This design was run with modified .lib files in place of the original ASAP7 PDK's. Gate delays, capacitances and power were changed (see the excerpt below), so these are not the results of the original ASAP7. The PDK's .lef, .gds and wire RC files are unchanged.

--- src/rtl/prod_acc_norm.sv ---
// rtl/prod_acc_norm.sv - product accumulator with rounded, saturated 8-bit normalization
// Sums up to MAX_TERMS unsigned products per group, then presents one pixel until handshaken.
module prod_acc_norm #(
    parameter int SHIFT     = 8,
    parameter int MAX_TERMS = 16,
    parameter int ACC_W     = 28
) (
    input  logic        sys_clk,
    input  logic        sys_rst,
    input  logic [23:0] prod_in,
    input  logic        prod_valid,
    input  logic        prod_last,
    output logic        prod_ready,
    output logic [7:0]  pix_out,
    output logic        pix_valid,
    input  logic        pix_ready,
    output logic        sat_flag,
    output logic        ovf_err
);

    localparam logic [0:0] ST_ACC = 1'b0;
    localparam logic [0:0] ST_OUT = 1'b1;

    localparam int            CW   = $clog2(MAX_TERMS + 1);
    localparam logic [CW-1:0] CMAX = CW'(MAX_TERMS);
    localparam int            RSH  = (SHIFT > 0) ? SHIFT - 1 : 0;
    localparam logic [ACC_W:0] RND = (SHIFT > 0) ? ((ACC_W + 1)'(1) << RSH) : '0;

    logic [0:0]      state;
    logic [ACC_W-1:0] acc;
    logic [CW-1:0]   cnt;

    logic             beat;
    logic             full;
    logic [ACC_W-1:0] sum_next;
    logic [ACC_W:0]   rnd_sum;
    logic [ACC_W:0]   shifted;
    logic             sat_next;
    logic [7:0]       pix_next;

    assign prod_ready = (state == ST_ACC);
    assign pix_valid  = (state == ST_OUT);
    assign beat       = prod_valid & prod_ready;
    assign full       = (cnt == CMAX);

    // Beats past the term limit are dropped from the sum; only the error flag records them.
    assign sum_next = full ? acc : acc + {{(ACC_W - 24){1'b0}}, prod_in};
    assign rnd_sum  = {1'b0, sum_next} + RND;
    assign shifted  = rnd_sum >> SHIFT;
    assign sat_next = |shifted[ACC_W:8];
    assign pix_next = sat_next ? 8'hFF : shifted[7:0];

    always_ff @(posedge sys_clk) begin
        if (sys_rst) begin
            state    <= ST_ACC;
            acc      <= '0;
            cnt      <= '0;
            pix_out  <= '0;
            sat_flag <= 1'b0;
            ovf_err  <= 1'b0;
        end else begin
            case (state)
                ST_ACC: begin
                    if (beat) begin
                        acc <= sum_next;
                        if (full) begin
                            ovf_err <= 1'b1;
                        end else begin
                            cnt <= cnt + CW'(1);
                        end
                        if (prod_last) begin
                            state    <= ST_OUT;
                            pix_out  <= pix_next;
                            sat_flag <= sat_next;
                        end
                    end
                end
                ST_OUT: begin
                    if (pix_ready) begin
                        state <= ST_ACC;
                        acc   <= '0;
                        cnt   <= '0;
                    end
                end
                default: state <= ST_ACC;
            endcase
        end
    end

endmodule

--- config.mk ---
export PLATFORM = asap7
export DESIGN_NAME = prod_acc_norm
export DESIGN_NICKNAME = d
export VERILOG_FILES = /design/src/rtl/prod_acc_norm.sv
export SDC_FILE = /design/constraint.sdc
export NUM_CORES = 1
export LEC_CHECK = 0
export ABC_AREA = 1
export ABC_CLOCK_PERIOD_IN_PS = 910
export BUFFER_PORTS_ARGS = -buffer_cell BUFx2_ASAP7_75t_R
export CORE_MARGIN = 2.5
export CORE_UTILIZATION = 36
export CORNER = TC
export DETAILED_ROUTE_END_ITERATION = 8
export PLACE_DENSITY_LB_ADDON = 0.08
export SYNTH_ARGS = -nofsm -noshare
export SYNTH_HDL_FRONTEND = slang
export SYNTH_SLANG_ARGS = --single-unit
export TC_NLDM_LIB_FILES = /design/modified/asap7sc7p5t_AO_RVT_TT_nldm_211120.lib /design/modified/asap7sc7p5t_INVBUF_RVT_TT_nldm_220122.lib /design/modified/asap7sc7p5t_OA_RVT_TT_nldm_211120.lib /design/modified/asap7sc7p5t_SIMPLE_RVT_TT_nldm_211120.lib /design/modified/asap7sc7p5t_SEQ_RVT_TT_nldm_220123.lib
--- constraint.sdc ---
# times in ps, capacitances in fF
create_clock -name sys_clk -period 910 [get_ports sys_clk]
set_clock_uncertainty 15 [all_clocks]
set_input_delay 136.5 -clock sys_clk [delete_from_list [all_inputs] [get_ports sys_clk]]
set_output_delay 136.5 -clock sys_clk [all_outputs]
set_load 1 [all_outputs]
--- asap7_excerpts/config.mk ---
# Excerpt of asap7/config.mk
# The design's config.mk overrides what is set with ?=.
export DONT_USE_CELLS          = *x1p*_ASAP7* *xp*_ASAP7*
export DONT_USE_CELLS          += SDF* ICG*
export IO_PLACER_H             ?= M4
export IO_PLACER_V             ?= M5
export PLACE_DENSITY ?= 0.60
export MIN_ROUTING_LAYER       ?= M2
export MIN_CLK_ROUTING_LAYER   ?= M4
export MAX_ROUTING_LAYER       ?= M7
--- asap7_excerpts/tech.lef ---
# Excerpt of asap7/lef/asap7_tech_1x_201209.lef
LAYER M2
  TYPE ROUTING ;
  DIRECTION HORIZONTAL ;
  WIDTH 0.018 ;
  PITCH 0.045 0.036 ;
END M2
LAYER M3
  TYPE ROUTING ;
  DIRECTION VERTICAL ;
  PITCH 0.036 ;
  WIDTH 0.018 ;
END M3
LAYER M4
  TYPE ROUTING ;
  DIRECTION HORIZONTAL ;
  PITCH 0.048 ;
  WIDTH 0.024 ;
END M4
LAYER M5
  TYPE ROUTING ;
  DIRECTION VERTICAL ;
  PITCH 0.048 ;
  WIDTH 0.024 ;
END M5
LAYER M6
  TYPE ROUTING ;
  DIRECTION HORIZONTAL ;
  PITCH 0.064 ;
  WIDTH 0.032 ;
END M6
LAYER M7
  TYPE ROUTING ;
  DIRECTION VERTICAL ;
  PITCH 0.064 ;
  WIDTH 0.032 ;
  TYPE ROUTING ;
  DIRECTION VERTICAL ;
END M7
# Excerpt of asap7/lef/asap7sc7p5t_28_R_1x_220121a.lef
SITE asap7sc7p5t
  CLASS CORE ;
  SIZE 0.054 BY 0.270 ;
END asap7sc7p5t
--- asap7_excerpts/setRC.tcl ---
# Excerpt of asap7/setRC.tcl
# kohm/um and fF/um, for estimates until the routed wires are extracted.
set_layer_rc -layer M2 -resistance 4.62311E-02 -capacitance 1.84542E-01
set_layer_rc -layer M3 -resistance 3.63251E-02 -capacitance 1.53955E-01
set_layer_rc -layer M4 -resistance 2.03083E-02 -capacitance 1.89434E-01
set_layer_rc -layer M5 -resistance 1.93005E-02 -capacitance 1.71593E-01
set_layer_rc -layer M6 -resistance 1.18619E-02 -capacitance 1.76146E-01
set_layer_rc -layer M7 -resistance 1.25311E-02 -capacitance 1.47030E-01
set_wire_rc -signal -resistance 3.23151E-02 -capacitance 1.73323E-01
set_wire_rc -clock -resistance 5.13971E-02 -capacitance 1.44549E-01
--- asap7_excerpts/modified/cells.lib ---
/* modified .lib (not the original values) */
/* An excerpt, not the whole library; the values are the modified ones that the flow read. It holds,
   for a selection of cell families, the type with the most total area after synthesis (run 1). Some
   cells of the worst setup path after layout (run 1) are included. Delay tables are given for some
   arcs of that path, cut to the rows and columns near its slews and loads. Further tables are
   examples, with their first few index points only. Units and nominal conditions, the same in each
   file, are given once. Everything else is left out. */
/* /design/modified/asap7sc7p5t_AO_RVT_TT_nldm_211120.lib (modified) */
library (asap7sc7p5t_AO_RVT_TT_nldm_211120) {
  delay_model : table_lookup;
  capacitive_load_unit (1,ff);
  leakage_power_unit : "1pW";
  time_unit : "1ps";
  voltage_unit : "1V";
  nom_voltage : 0.7;
  lu_table_template (delay_template_7x7_x1) {
    variable_1 : input_net_transition;
    variable_2 : total_output_net_capacitance;
  }
  power_lut_template (power_template_7x7_x1) {
    variable_1 : input_transition_time;
    variable_2 : total_output_net_capacitance;
  }
  cell (AOI21x1_ASAP7_75t_R) {
    area : 0.11664;
    leakage_power () {
      value : 143.464;
    }
    pin (Y) {
      direction : output;
      function : "(!A1 * !B) + (!A2 * !B)";
      max_capacitance : 23.04;
      timing () {
        related_pin : "A2";
        timing_sense : negative_unate;
        timing_type : combinational;
        cell_rise (delay_template_7x7_x1) {
          index_1 ("80, 160");
          index_2 ("0.72, 1.44");
          values ( \
            "24.7672, 29.7748", \
            "32.2677, 38.8557" \
          );
        }
      }
      internal_power () {
        related_pin : "B";
        when : "(!A1 * !A2)";
        rise_power (power_template_7x7_x1) {
          index_1 ("5, 10, 20");
          index_2 ("0.36, 0.72");
          values ( \
            "0.431217, 0.437927", \
            "0.42145, 0.429796", \
            "0.421005, 0.420901" \
          );
        }
      }
    }
    pin (A1) {
      direction : input;
      capacitance : 1.21265;
      rise_capacitance : 1.19772;
      fall_capacitance : 1.21265;
    }
    pin (A2) {
      direction : input;
      capacitance : 1.04999;
      rise_capacitance : 1.04999;
      fall_capacitance : 1.04909;
    }
    pin (B) {
      direction : input;
      capacitance : 1.23646;
      rise_capacitance : 1.23646;
      fall_capacitance : 1.23432;
    }
  }
}
/* /design/modified/asap7sc7p5t_INVBUF_RVT_TT_nldm_220122.lib (modified) */
library (asap7sc7p5t_INVBUF_RVT_TT_nldm_211120) {
  lu_table_template (delay_template_7x7_x1) {
    variable_1 : input_net_transition;
    variable_2 : total_output_net_capacitance;
  }
  cell (BUFx2_ASAP7_75t_R) {
    area : 0.0729;
    leakage_power () {
      value : 120.055;
    }
    pin (Y) {
      direction : output;
      function : "A";
      max_capacitance : 92.16;
    }
    pin (A) {
      direction : input;
      capacitance : 0.710591;
      rise_capacitance : 0.710591;
      fall_capacitance : 0.710526;
    }
  }
  cell (BUFx6f_ASAP7_75t_R) {
    area : 0.1458;
    pin (Y) {
      direction : output;
      function : "A";
      max_capacitance : 184.32;
      timing () {
        related_pin : "A";
        timing_sense : positive_unate;
        timing_type : combinational;
        cell_rise (delay_template_7x7_x1) {
          index_1 ("40, 80, 160");
          index_2 ("11.52, 23.04, 46.08, 92.16");
          values ( \
            "47.5321, 59.5807, 82.9497, 129.564", \
            "58.084, 70.1481, 93.5736, 140.104", \
            "72.3079, 84.4122, 107.726, 154.337" \
          );
        }
      }
    }
    pin (A) {
      direction : input;
      capacitance : 1.59982;
      rise_capacitance : 1.59825;
      fall_capacitance : 1.59982;
    }
  }
  cell (INVx1_ASAP7_75t_R) {
    area : 0.04374;
    leakage_power () {
      value : 38.3691;
    }
    pin (Y) {
      direction : output;
      function : "!A";
      max_capacitance : 46.08;
      timing () {
        related_pin : "A";
        timing_sense : negative_unate;
        timing_type : combinational;
        cell_rise (delay_template_7x7_x1) {
          index_1 ("10, 20, 40");
          index_2 ("0.72, 1.44");
          values ( \
            "12.4401, 16.6107", \
            "16.5783, 21.8341", \
            "22.4366, 29.599" \
          );
        }
      }
    }
    pin (A) {
      direction : input;
      capacitance : 0.799707;
      rise_capacitance : 0.799707;
      fall_capacitance : 0.799345;
    }
  }
}
/* /design/modified/asap7sc7p5t_OA_RVT_TT_nldm_211120.lib (modified) */
library (asap7sc7p5t_OA_RVT_TT_nldm_211120) {
  lu_table_template (delay_template_7x7_x1) {
    variable_1 : input_net_transition;
    variable_2 : total_output_net_capacitance;
  }
  cell (OAI21x1_ASAP7_75t_R) {
    area : 0.11664;
    leakage_power () {
      value : 154.094;
    }
    pin (Y) {
      direction : output;
      function : "(!A1 * !A2) + (!B)";
      max_capacitance : 46.08;
      timing () {
        related_pin : "A1";
        timing_sense : negative_unate;
        timing_type : combinational;
        cell_fall (delay_template_7x7_x1) {
          index_1 ("10, 20, 40");
          index_2 ("5.76, 11.52, 23.04");
          values ( \
            "33.9226, 57.6593, 105.046", \
            "37.4609, 61.2332, 108.672", \
            "44.2067, 68.1922, 115.633" \
          );
        }
      }
    }
    pin (A1) {
      direction : input;
      capacitance : 1.09015;
      rise_capacitance : 1.09015;
      fall_capacitance : 1.07511;
    }
    pin (A2) {
      direction : input;
      capacitance : 0.933447;
      rise_capacitance : 0.933447;
      fall_capacitance : 0.933374;
    }
    pin (B) {
      direction : input;
      capacitance : 1.22568;
      rise_capacitance : 1.22358;
      fall_capacitance : 1.22568;
    }
  }
}
/* /design/modified/asap7sc7p5t_SIMPLE_RVT_TT_nldm_211120.lib (modified) */
library (asap7sc7p5t_SIMPLE_RVT_TT_nldm_211120) {
  lu_table_template (delay_template_7x7_x1) {
    variable_1 : input_net_transition;
    variable_2 : total_output_net_capacitance;
  }
  power_lut_template (power_template_7x7_x1) {
    variable_1 : input_transition_time;
    variable_2 : total_output_net_capacitance;
  }
  cell (AND2x2_ASAP7_75t_R) {
    area : 0.08748;
    leakage_power () {
      value : 146.79;
    }
    pin (Y) {
      direction : output;
      function : "(A * B)";
      max_capacitance : 92.16;
    }
    pin (A) {
      direction : input;
      capacitance : 0.492993;
      rise_capacitance : 0.492993;
      fall_capacitance : 0.479505;
    }
    pin (B) {
      direction : input;
      capacitance : 0.536848;
      rise_capacitance : 0.536546;
      fall_capacitance : 0.536848;
    }
  }
  cell (AND3x1_ASAP7_75t_R) {
    area : 0.08748;
    pin (Y) {
      direction : output;
      function : "(A * B * C)";
      max_capacitance : 46.08;
      timing () {
        related_pin : "A";
        timing_sense : positive_unate;
        timing_type : combinational;
        cell_rise (delay_template_7x7_x1) {
          index_1 ("5, 10, 20");
          index_2 ("1.44, 2.88, 5.76, 11.52");
          values ( \
            "44.4361, 55.6268, 75.9804, 115.526", \
            "46.7597, 57.8218, 78.3067, 117.843", \
            "51.5275, 62.6987, 83.1416, 122.739" \
          );
        }
      }
    }
    pin (A) {
      direction : input;
      capacitance : 0.60155;
      rise_capacitance : 0.600884;
      fall_capacitance : 0.60155;
    }
    pin (B) {
      direction : input;
      capacitance : 0.564075;
      rise_capacitance : 0.564075;
      fall_capacitance : 0.551923;
    }
    pin (C) {
      direction : input;
      capacitance : 0.563336;
      rise_capacitance : 0.563336;
      fall_capacitance : 0.550063;
    }
  }
  cell (FAx1_ASAP7_75t_R) {
    area : 0.20412;
    leakage_power () {
      value : 267.358;
    }
    pin (CON) {
      direction : output;
      function : "(!A * !B) + (!A * !CI) + (!B * !CI)";
      max_capacitance : 46.08;
      timing () {
        related_pin : "A";
        timing_sense : negative_unate;
        timing_type : combinational;
        cell_rise (delay_template_7x7_x1) {
          index_1 ("5, 10");
          index_2 ("0.72, 1.44, 2.88");
          values ( \
            "25.2581, 32.6674, 47.4051", \
            "27.362, 34.8421, 49.5617" \
          );
        }
      }
    }
    pin (SN) {
      direction : output;
      function : "(A * B * !CI) + (A * !B * CI) + (!A * B * CI) + (!A * !B * !CI)";
      max_capacitance : 46.08;
    }
    pin (A) {
      direction : input;
      capacitance : 1.99139;
      rise_capacitance : 1.98739;
      fall_capacitance : 1.99139;
    }
    pin (B) {
      direction : input;
      capacitance : 2.17641;
      rise_capacitance : 2.17549;
      fall_capacitance : 2.17641;
    }
    pin (CI) {
      direction : input;
      capacitance : 1.62896;
      rise_capacitance : 1.62661;
      fall_capacitance : 1.62896;
    }
  }
  cell (NAND2x1_ASAP7_75t_R) {
    area : 0.08748;
    leakage_power () {
      value : 114.044;
    }
    pin (Y) {
      direction : output;
      function : "(!A) + (!B)";
      max_capacitance : 46.08;
      timing () {
        related_pin : "A";
        timing_sense : negative_unate;
        timing_type : combinational;
        cell_rise (delay_template_7x7_x1) {
          index_1 ("5, 10, 20");
          index_2 ("0.72, 1.44");
          values ( \
            "10.896, 14.0084", \
            "12.6971, 15.9117", \
            "16.5382, 19.6922" \
          );
        }
      }
      internal_power () {
        related_pin : "B";
        rise_power (power_template_7x7_x1) {
          index_1 ("5, 10");
          index_2 ("0.72, 1.44, 2.88");
          values ( \
            "0.234613, 0.243946, 0.251505", \
            "0.225383, 0.232695, 0.241153" \
          );
        }
      }
    }
    pin (A) {
      direction : input;
      capacitance : 1.01989;
      rise_capacitance : 1.01989;
      fall_capacitance : 0.98259;
    }
    pin (B) {
      direction : input;
      capacitance : 1.02004;
      rise_capacitance : 1.01851;
      fall_capacitance : 1.02004;
    }
  }
  cell (NOR2x1_ASAP7_75t_R) {
    area : 0.08748;
    leakage_power () {
      value : 73.0359;
    }
    pin (Y) {
      direction : output;
      function : "(!A * !B)";
      max_capacitance : 46.08;
    }
    pin (A) {
      direction : input;
      capacitance : 1.12152;
      rise_capacitance : 1.07939;
      fall_capacitance : 1.12152;
    }
    pin (B) {
      direction : input;
      capacitance : 1.13924;
      rise_capacitance : 1.13924;
      fall_capacitance : 1.13648;
    }
  }
  cell (NOR2x2_ASAP7_75t_R) {
    area : 0.1458;
    pin (Y) {
      direction : output;
      function : "(!A * !B)";
      max_capacitance : 92.16;
      timing () {
        related_pin : "A";
        timing_sense : negative_unate;
        timing_type : combinational;
        cell_fall (delay_template_7x7_x1) {
          index_1 ("40, 80, 160");
          index_2 ("2.88, 5.76");
          values ( \
            "40.5341, 51.7885", \
            "54.1367, 69.8112", \
            "73.4962, 94.6036" \
          );
        }
      }
    }
    pin (A) {
      direction : input;
      capacitance : 2.16248;
      rise_capacitance : 2.08616;
      fall_capacitance : 2.16248;
    }
    pin (B) {
      direction : input;
      capacitance : 2.29693;
      rise_capacitance : 2.29693;
      fall_capacitance : 2.28874;
    }
  }
  cell (OR2x2_ASAP7_75t_R) {
    area : 0.08748;
    pin (Y) {
      direction : output;
      function : "(A) + (B)";
      max_capacitance : 92.16;
      timing () {
        related_pin : "B";
        timing_sense : positive_unate;
        timing_type : combinational;
        cell_fall (delay_template_7x7_x1) {
          index_1 ("10, 20, 40, 80");
          index_2 ("1.44, 2.88");
          values ( \
            "29.6414, 33.8527", \
            "33.6057, 37.8177", \
            "40.9173, 45.1925", \
            "51.2356, 55.7018" \
          );
        }
      }
    }
    pin (A) {
      direction : input;
      capacitance : 0.50165;
      rise_capacitance : 0.490503;
      fall_capacitance : 0.50165;
    }
    pin (B) {
      direction : input;
      capacitance : 0.515556;
      rise_capacitance : 0.515556;
      fall_capacitance : 0.514363;
    }
  }
  cell (OR3x1_ASAP7_75t_R) {
    area : 0.08748;
    leakage_power () {
      value : 94.835;
    }
    pin (Y) {
      direction : output;
      function : "(A) + (B) + (C)";
      max_capacitance : 46.08;
    }
    pin (A) {
      direction : input;
      capacitance : 0.585594;
      rise_capacitance : 0.585594;
      fall_capacitance : 0.583518;
    }
    pin (B) {
      direction : input;
      capacitance : 0.547531;
      rise_capacitance : 0.536326;
      fall_capacitance : 0.547531;
    }
    pin (C) {
      direction : input;
      capacitance : 0.547815;
      rise_capacitance : 0.535563;
      fall_capacitance : 0.547815;
    }
  }
  cell (XOR2x2_ASAP7_75t_R) {
    area : 0.16038;
    leakage_power () {
      value : 167.506;
    }
    pin (Y) {
      direction : output;
      function : "(A * !B) + (!A * B)";
      max_capacitance : 92.16;
      timing () {
        related_pin : "A";
        timing_sense : positive_unate;
        timing_type : combinational;
        when : "!B";
        cell_rise (delay_template_7x7_x1) {
          index_1 ("5, 10");
          index_2 ("1.44, 2.88, 5.76");
          values ( \
            "36.5078, 42.6993, 53.3106", \
            "38.4196, 44.6069, 55.218" \
          );
        }
      }
    }
    pin (A) {
      direction : input;
      capacitance : 1.19709;
      rise_capacitance : 1.09089;
      fall_capacitance : 1.19709;
    }
    pin (B) {
      direction : input;
      capacitance : 1.26364;
      rise_capacitance : 1.26364;
      fall_capacitance : 1.25364;
    }
  }
}
/* /design/modified/asap7sc7p5t_SEQ_RVT_TT_nldm_220123.lib (modified) */
library (asap7sc7p5t_SEQ_RVT_TT_nldm_220123) {
  lu_table_template (delay_template_7x7) {
    variable_1 : input_net_transition;
    variable_2 : total_output_net_capacitance;
  }
  power_lut_template (passive_power_template_7x1) {
    variable_1 : input_transition_time;
  }
  cell (DFFHQNx1_ASAP7_75t_R) {
    area : 0.2916;
    leakage_power () {
      value : 259.603;
    }
    pin (QN) {
      direction : output;
      function : "IQN";
      max_capacitance : 46.08;
      timing () {
        related_pin : "CLK";
        timing_sense : non_unate;
        timing_type : rising_edge;
        cell_rise (delay_template_7x7) {
          index_1 ("20, 40, 80");
          index_2 ("0.72, 1.44, 2.88");
          values ( \
            "58.094, 63.5593, 72.449", \
            "64.1428, 69.6107, 78.5067", \
            "72.4835, 77.93, 86.8316" \
          );
        }
      }
    }
    pin (CLK) {
      direction : input;
      capacitance : 0.650388;
      rise_capacitance : 0.65002;
      fall_capacitance : 0.650388;
      internal_power () {
        when : "(!D * !QN)";
        fall_power (passive_power_template_7x1) {
          index_1 ("5, 10, 20");
          values ( \
            "0.728773, 0.724414, 0.716923" \
          );
        }
      }
    }
    pin (D) {
      direction : input;
      capacitance : 0.765586;
      rise_capacitance : 0.765586;
      fall_capacitance : 0.761317;
    }
    ff (IQN,IQNN) {
      clocked_on : "CLK";
      next_state : "!D";
    }
  }
}
(results with the modified .lib)
### The excerpt's cells in the synthesized netlist (run 1)

Instances and area
* NAND2x1: number 196, total area 17.146 um^2
* DFFHQNx1: number 44, total area 12.830 um^2
* AOI21x1: number 93, total area 10.848 um^2
* INVx1: number 123, total area 5.380 um^2
* OAI21x1: number 35, total area 4.082 um^2
* AND2x2: number 33, total area 2.887 um^2
* NOR2x1: number 24, total area 2.100 um^2
* AND3x1: number 18, total area 1.575 um^2
* NOR2x2: number 10, total area 1.458 um^2
* XOR2x2: number 6, total area 0.962 um^2
* OR3x1: number 9, total area 0.787 um^2
* BUFx2: number 10, total area 0.729 um^2
* OR2x2: number 6, total area 0.525 um^2
* BUFx6f: number 3, total area 0.437 um^2
* FAx1: number 1, total area 0.204 um^2
* other types (21): number 190, total area 21.957 um^2
* total: number 801, total area 83.908 um^2

### Cell delays on the worst setup path of the routed design (run 1)

Extracted parasitics: loads include the wires, and delays are computed at the effective capacitance, not at the whole load.

* path type: reg2reg
* launch clock arrival: 104.2 ps

Arcs
* DFFHQNx1: pins CLK to QN, transitions rise to rise, input wire delay 0.0 ps, slew at the input 54.9 ps, fanout 3, load 2.15 fF, arc delay 77.0 ps
* INVx1: pins A to Y, transitions rise to fall, input wire delay 0.1 ps, slew at the input 35.0 ps, fanout 2, load 1.23 fF, arc delay 22.1 ps
* OR2x2: pins B to Y, transitions fall to fall, input wire delay 0.1 ps, slew at the input 24.0 ps, fanout 1, load 0.85 fF, arc delay 33.3 ps
* INVx1: pins A to Y, transitions fall to rise, input wire delay 0.1 ps, slew at the input 11.6 ps, fanout 1, load 0.62 fF, arc delay 12.5 ps
* AND3x1: pins A to Y, transitions rise to rise, input wire delay 0.0 ps, slew at the input 13.2 ps, fanout 4, load 5.14 fF, arc delay 75.2 ps
* BUFx6f: pins A to Y, transitions rise to rise, input wire delay 0.5 ps, slew at the input 90.1 ps, fanout 31, load 39.84 fF, arc delay 78.5 ps
* NAND2x1: pins B to Y, transitions rise to fall, input wire delay 15.5 ps, slew at the input 117.3 ps, fanout 1, load 0.84 fF, arc delay 19.4 ps
* INVx1: pins A to Y, transitions fall to rise, input wire delay 0.1 ps, slew at the input 26.8 ps, fanout 1, load 1.39 fF, arc delay 24.0 ps
* AOI21x1: pins B to Y, transitions rise to fall, input wire delay 0.1 ps, slew at the input 27.6 ps, fanout 5, load 7.19 fF, arc delay 32.5 ps
* NAND3x2: pins C to Y, transitions fall to rise, input wire delay 2.4 ps, slew at the input 59.2 ps, fanout 4, load 4.76 fF, arc delay 42.4 ps
* NOR2x2: pins A to Y, transitions rise to fall, input wire delay 0.5 ps, slew at the input 45.2 ps, fanout 3, load 4.79 fF, arc delay 50.0 ps
* NAND3x2: pins A to Y, transitions fall to rise, input wire delay 0.4 ps, slew at the input 54.4 ps, fanout 3, load 6.56 fF, arc delay 39.1 ps
* NOR2x2: pins B to Y, transitions rise to fall, input wire delay 0.4 ps, slew at the input 51.0 ps, fanout 3, load 4.04 fF, arc delay 45.0 ps
* NAND3x1: pins A to Y, transitions fall to rise, input wire delay 0.6 ps, slew at the input 49.8 ps, fanout 1, load 1.14 fF, arc delay 25.3 ps
* NAND2x1: pins B to Y, transitions rise to fall, input wire delay 0.1 ps, slew at the input 30.6 ps, fanout 2, load 2.49 fF, arc delay 19.9 ps
* INVx1: pins A to Y, transitions fall to rise, input wire delay 0.2 ps, slew at the input 25.0 ps, fanout 1, load 1.29 fF, arc delay 22.5 ps
* AOI21x1: pins B to Y, transitions rise to fall, input wire delay 0.1 ps, slew at the input 25.7 ps, fanout 1, load 1.15 fF, arc delay 14.6 ps
* NAND2x1: pins A to Y, transitions fall to rise, input wire delay 0.1 ps, slew at the input 15.9 ps, fanout 1, load 1.18 fF, arc delay 17.0 ps
* OAI21x1: pins A1 to Y, transitions rise to fall, input wire delay 0.1 ps, slew at the input 19.0 ps, fanout 6, load 7.22 fF, arc delay 42.5 ps
* AOI21x1: pins A2 to Y, transitions fall to rise, input wire delay 0.7 ps, slew at the input 103.2 ps, fanout 1, load 0.89 fF, arc delay 28.2 ps

* data arrival time: 847.4 ps
* required time: 980.6 ps
* setup slack: 133.2 ps

(results with the modified .lib)
==> run_results.csv, run 1 <==
group,metric,value,unit
worst_hold_path,worstHoldPathCells,1,
outcome,status,"finished clean",
floorplan,die_h,20.3,um
final_layout,layout_commonest_cell,"NAND2x1",
synthesis,synthAdderAreaFrac,0.00400,
timing,setup_tns,0,ps
drt,num_vias,6278,
final_layout,areaGrowthSynthToFinish,7.33,%
job,cap_violations,0,
cts,cts_tree,"done",
worst_hold_path,min_path_type,"reg -> reg",
power,leakagePower,0.0776,uW
global_routing,grt_use_total,0.0597,
cts,clockBufferDepth,2,
cts,clk_pin_slew_worst_paths,55,ps
global_routing,grt_pass1_vias,5994,
synthesis,syn_area,83.9,um^2
worst_hold_path,worst_hold_startpoint,"ovf_err$_SDFFE_PP0P_",
critical_path,cp_data_arrival_time,847,ps
final_layout,final_core_util,0.398,
timing,finalSetupViolations,0,
floorplan,std_cell_rows,55,
cts,hold_buffers,0,
placement,portBuffers,40,
drt,drc,0,
cts,cts_resized,0,
final_layout,antennaDiodeCount,0,
critical_path,r2r.worst_path.cells,19,
power,pwr_density_cell,3100,mW/mm^2
placement,place_hpwl,1.68,mm
floorplan,boundaryPins,41,
synthesis,synth-seq-area-share,0.153,
timing,slew_viol_final,0,
floorplan,dieArea,411,um^2
synthesis,synth_comb_area_leader,"simple AND/OR/NAND/NOR gates",
drt,m2Wirelength,859,um
global_routing,grt_max_degree,32,
critical_path,r2r_slack,133,ps
drt,finalWirelength,2.03,mm
cts,cts-root-buf,"BUFx4",
critical_path,regToRegEndpoint,"pix_out[7]$_SDFFE_PP0P_",
critical_path,required,981,ps
final_layout,layout_common_cells,"196 x NAND2x1, 123 x INVx1, 93 x AOI21x1",
synthesis,synth_area_per_cell,0.105,um^2
floorplan,core,226,um^2
timing,finalHoldViolCount,0,
final_layout,multi_input_area,61.7,um^2
drt,wl_m3,1.02,mm
synthesis,synth_simple_gate_area_frac,0.430,
global_routing,grt_pass1_wl,3.14,mm
final_layout,register_area,12.8,um^2
synthesis,syn-num-nets,831,
drt,drtIter0Drc,93,
final_layout,fin_nets,867,
cts,ctsHtreeMaxLevel,2,
synthesis,ys_ff_latch,44,
critical_path,startpoint_type,"flop",
timing,worst_slew_pin_slew,206,ps
floorplan,start_util,0.371,
synthesis,synth.distinct_cells,36,
synthesis,synthCells,801,
timing,setup_slack,133,ps
timing,fmax,1290,MHz
timing,fin_crit,777,ps
synthesis,synth_compound_area_frac,0.289,
drt,antenna_left,0,
timing,rsz0062_at_grt,"no",
critical_path,worstSetupPathType,"reg -> reg",
synthesis,ys_warn_count,1,
final_layout,fill_cells,1251,
timing,fin_crit_sh,0.854,
cts,cts_sinks,44,
critical_path,rr_startpoint,"cnt[2]$_SDFFE_PP0P_",
final_layout,drive_gt1_frac,0.233,
drt,first_pass_iters,3,
timing,relSlewSlack,0.357,
placement,place_congestion,0.560,
global_routing,grt_overflow,0,
drt,wire_per_inst,2.14,um
drt,vias_per_cell,6.62,
critical_path,crit_fanout,31,
floorplan,fp.dieW,20.3,um
placement,dp_slack,72.7,ps
timing,fin_hold_ws,49.2,ps
critical_path,end_kind,"flop",
power,total_power,279,uW
cts,numCtsBuffers,5,
synthesis,synth-xor-area-share,0.0115,
worst_hold_path,hold_path_end,"ovf_err$_SDFFE_PP0P_",
drt,wl_m4,101,um
cts,cts_setup_buffers,0,
power,irDropWorstVdd,0.937,mV
drt,routed.top_layer,"M5",
cts,clk_latency,105,ps
worst max-delay path: stages (launching register included):
cell	delay, ps
DFFHQNx1	77
INVx1	22
OR2x2	33
INVx1	13
AND3x1	75
BUFx6f	78
NAND2x1	19
INVx1	24
AOI21x1	32
NAND3x2	42
NOR2x2	50
NAND3x2	39
NOR2x2	45
NAND3x1	25
NAND2x1	20
INVx1	23
AOI21x1	15
NAND2x1	17
OAI21x1	42
AOI21x1	28
metal layers:
metal / vias to the layer above / GRT usage
M5: 0 / 0.0107
M7: - / 0
M2: 3454 / 0.133
M6: 0 / 0
M4: 29 / 0.0149
M1: 2596 / -
M3: 199 / 0.128
logic make-up (layout without fill, tap and decap cells):
| kind of cell | Yosys count | count (layout) |
|---|---|---|
| buffers and inverters | 178 | 215 |
| XOR/XNOR | 6 | 6 |
| flip-flops | 44 | 44 |
| adder cells (fa/ha/maj) | 2 | 2 |
| AND/OR/NAND/NOR | 357 | 357 |
| AO/OA/AOI/OAI | 214 | 214 |
cells in the mapped netlist, drive strengths merged:
cell type / n / share of area
FA: 1 / 0.0024
AO21: 51 / 0.054
OR2: 7 / 0.0076
OAI22: 1 / 0.0017
AOI22: 13 / 0.023
AND2: 33 / 0.034
MAJ: 1 / 0.0016
AO32: 3 / 0.0042
AOI211: 3 / 0.0063
OA21: 7 / 0.0085
OR4: 1 / 0.0012
AOI21: 93 / 0.13
XOR2: 6 / 0.011
AND3: 18 / 0.019
OAI21: 35 / 0.049
NAND3: 29 / 0.060
DFFHQN: 44 / 0.15
NOR2: 34 / 0.042
INV: 163 / 0.094
AO22: 4 / 0.0063
AO31: 2 / 0.0056
OR3: 9 / 0.0094
OA211: 2 / 0.0028
NAND2: 226 / 0.26
BUF: 15 / 0.018
state kept, by name, summed over array words and instances, names as in the netlist:
name,flops
pix_valid,1
ovf_err,1
acc,28
sat_flag,1
pix_out,8
cnt,5
worst max path at each step:
stage,from,to,cells after the start
2_1_floorplan,prod_in[0],pix_out[2]$_SDFFE_PP0P_,23
3_5_place_dp,prod_in[0],pix_out[3]$_SDFFE_PP0P_,24
4_1_cts,cnt[2]$_SDFFE_PP0P_,pix_out[7]$_SDFFE_PP0P_,19
5_1_grt,cnt[2]$_SDFFE_PP0P_,pix_out[7]$_SDFFE_PP0P_,19
6_report,cnt[2]$_SDFFE_PP0P_,pix_out[7]$_SDFFE_PP0P_,19
3_3_place_gp,prod_in[0],pix_out[2]$_SDFFE_PP0P_,24
final cells by class:
| cell class | instances | share of cell area |
|---|---|---|
| multi-input combinational | 579 | 0.685 |
| sequential | 44 | 0.142 |
| inverter | 163 | 0.0874 |
| timing repair buffer | 44 | 0.0369 |
| tap | 110 | 0.0356 |
| clock buffer | 6 | 0.0105 |
| clock inverter | 2 | 0.00210 |
power by group:
| part | switching [uW] | total (uW) | leakage, uW | internal, uW |
|---|---|---|---|---|
| Clock | 30.2 | 54.5 | 0.00133 | 24.3 |
| Sequential | 5.51 | 85.7 | 0.0111 | 80.2 |
| Combinational | 82.0 | 139 | 0.0652 | 56.9 |
| Total | 118 | 279 | 0.0776 | 161 |
stage by stage:
stage          cells  area (um^2)
3_3_place_gp     940         88.9
4_1_cts          948         90.1
5_1_grt          948         90.1
2_1_floorplan    801         83.9
6_report         948         90.1
3_5_place_dp     940         88.9
No activity file was read; power rests on OpenSTA's default activity.
==> inputs of run 2 (changes only) <==
--- a/config.mk
+++ b/config.mk
@@ -8,11 +8,13 @@
 export ABC_AREA = 1
 export ABC_CLOCK_PERIOD_IN_PS = 910
 export BUFFER_PORTS_ARGS = -buffer_cell BUFx2_ASAP7_75t_R
+export CAP_MARGIN = 25
 export CORE_MARGIN = 2.5
 export CORE_UTILIZATION = 36
 export CORNER = TC
 export DETAILED_ROUTE_END_ITERATION = 8
 export PLACE_DENSITY_LB_ADDON = 0.08
+export RECOVER_POWER = 100
 export SYNTH_ARGS = -nofsm -noshare
 export SYNTH_HDL_FRONTEND = slang
 export SYNTH_SLANG_ARGS = --single-unit
(results with the modified .lib)
==> run 2 against run 1 <==
Effect of this change: maximum frequency is 4.4% lower; final cell count stayed put; first-iteration DRC count increased by 5.4%; die area unchanged; combinational power about the same; power down 0.51%; clock-buffer cell count did not move; setup slack got worse by 35 ps; largest cell class unchanged.
==> run_results.csv, run 2 (synthesized netlist as in run 1, its figures left out) <==
group,metric,value,unit
critical_path,critPathTopFamily,"simple AND/OR/NAND/NOR gates",
cts,cts_setup_buffers,0,
placement,place_congestion,0.560,
timing,worst_slew_pin_slew,205,ps
global_routing,grt_overflow,0,
critical_path,critPathSlowestCell,"NOR2x1",
floorplan,fp.dieW,20.3,um
critical_path,cp_data_arrival_time,881,ps
final_layout,largest_reg_flops,28,
critical_path,startpoint_type,"flop",
global_routing,grt_pass1_vias,5994,
cts,hold_buffers,0,
power,irDropWorstVdd,0.936,mV
placement,place_hpwl,1.68,mm
final_layout,top_regs,"acc: 28 flops, pix_out: 8 flops, cnt: 5 flops",
drt,wl_m3,1.02,mm
timing,rsz0062_at_grt,"no",
critical_path,r2r.worst_path.cells,21,
cts,numCtsBuffers,5,
drt,wire_per_inst,2.14,um
critical_path,path_common_cell,"NAND2x1",
final_layout,layout_commonest_cell,"NAND2x1",
cts,cts-root-buf,"BUFx4",
global_routing,grt_use_total,0.0597,
drt,first_pass_iters,4,
global_routing,grt_max_degree,32,
outcome,status,"finished clean",
timing,slew_viol_final,0,
job,cap_violations,0,
final_layout,areaGrowthSynthToFinish,6.76,%
global_routing,grt_pass1_wl,3.14,mm
critical_path,required,979,ps
floorplan,die_h,20.3,um
cts,cts_tree,"done",
cts,clk_pin_slew_worst_paths,58,ps
floorplan,std_cell_rows,55,
floorplan,boundaryPins,41,
timing,fmax,1230,MHz
drt,routed.top_layer,"M5",
timing,setup_tns,0,ps
critical_path,crit_chain,"INVx1 > NAND2x2 > NAND2x1 > NOR2x1 > NAND2x2 > NOR2x1 > INVx2 > OAI21x1 > NAND2x1 > NAND2x1 > AOI21x1 > AOI21x1 > NAND2x2 > NOR2x1 > NAND3x1 > NAND2x1 > INVx1 > AOI21x1 > NAND2x1 > OAI21x1 > AOI21x1",
placement,dp_cells,940,
drt,num_vias,6313,
final_layout,layout_common_cells,"197 x NAND2x1, 126 x INVx1, 93 x AOI21x1",
drt,finalWirelength,2.03,mm
drt,drtIter0Drc,98,
floorplan,dieArea,411,um^2
worst_hold_path,worstHoldPathCells,1,
placement,portBuffers,40,
critical_path,crit_fanout,6,
cts,clk_latency,105,ps
final_layout,fin_nets,867,
final_layout,register_area,12.8,um^2
drt,antenna_left,0,
final_layout,drive_gt1_frac,0.221,
timing,finalHoldViolCount,0,
cts,cts_sinks,44,
critical_path,path_buf_inv,3,
floorplan,start_util,0.371,
floorplan,core,226,um^2
timing,fin_crit,812,ps
drt,drc,0,
final_layout,layoutNonFillerInstCount,948,
drt,m2Wirelength,855,um
final_layout,antennaDiodeCount,0,
final_layout,multi_input_area,61.3,um^2
critical_path,end_kind,"flop",
drt,vias_per_cell,6.66,
worst_hold_path,min_path_type,"reg -> reg",
critical_path,cp.depth,21,
timing,finalSetupViolations,0,
timing,relSlewSlack,0.359,
cts,cts_resized,0,
timing,fin_crit_sh,0.892,
critical_path,worstSetupPathType,"reg -> reg",
power,leakagePower,0.0772,uW
final_layout,fill_cells,1258,
critical_path,max_stage_delay,85,ps
cts,clockBufferDepth,2,
drt,wl_m4,105,um
final_layout,regMostFlops,"acc",
cts,ctsHtreeMaxLevel,2,
power,pwr_density_cell,3100,mW/mm^2
[run 2: path summary, 6_finish.rpt]
check	to	start	slack, ps
setup / recovery	pix_out[4]$_SDFFE_PP0P_	acc[14]$_SDFFE_PP0P_	98
hold / removal	ovf_err$_SDFFE_PP0P_	ovf_err$_SDFFE_PP0P_	49
setup reg to reg	pix_out[4]$_SDFFE_PP0P_	acc[14]$_SDFFE_PP0P_	98
hold reg to reg	ovf_err$_SDFFE_PP0P_	ovf_err$_SDFFE_PP0P_	49
[run 2: routing by layer]
metal	vias up	track usage
M5	0	0.0107
M2	3503	0.133
M4	26	0.0149
M6	0	0
M7	-	0
M3	188	0.128
M1	2596	-
[run 2: final cells by class]
class / instances / share of cell area
Sequential cell: 44 / 0.143
Timing Repair Buffer: 44 / 0.0369
Multi-Input combinational cell: 579 / 0.684
Tap cell: 110 / 0.0358
Clock buffer: 6 / 0.0106
Inverter: 163 / 0.0872
Clock inverter: 2 / 0.00212
[run 2: power breakdown]
part | leakage, uW | total, uW | internal (uW) | switching (uW)
Combinational | 0.0647 | 138 | 56.6 | 81.2
Clock | 0.00133 | 54.3 | 24.3 | 30.0
Sequential | 0.0111 | 85.7 | 80.2 | 5.45
Total | 0.0772 | 278 | 161 | 117
[run 2: stage by stage]
step / power [uW] / cell area, um^2 / hold slack, ps / utilization / setup WS, ps
after floorplan: 210 / 83.9 / 46.8 / - / 159
after global placement: 228 / 88.9 / 49.4 / 0.393 / 85.4
after detailed placement: 228 / 88.9 / 49.6 / 0.393 / 72.7
after CTS: 282 / 90.1 / 49.6 / 0.398 / 135
after global routing: 288 / 89.6 / 51.2 / 0.396 / 58.6
final: 278 / 89.6 / 49.2 / 0.396 / 97.8
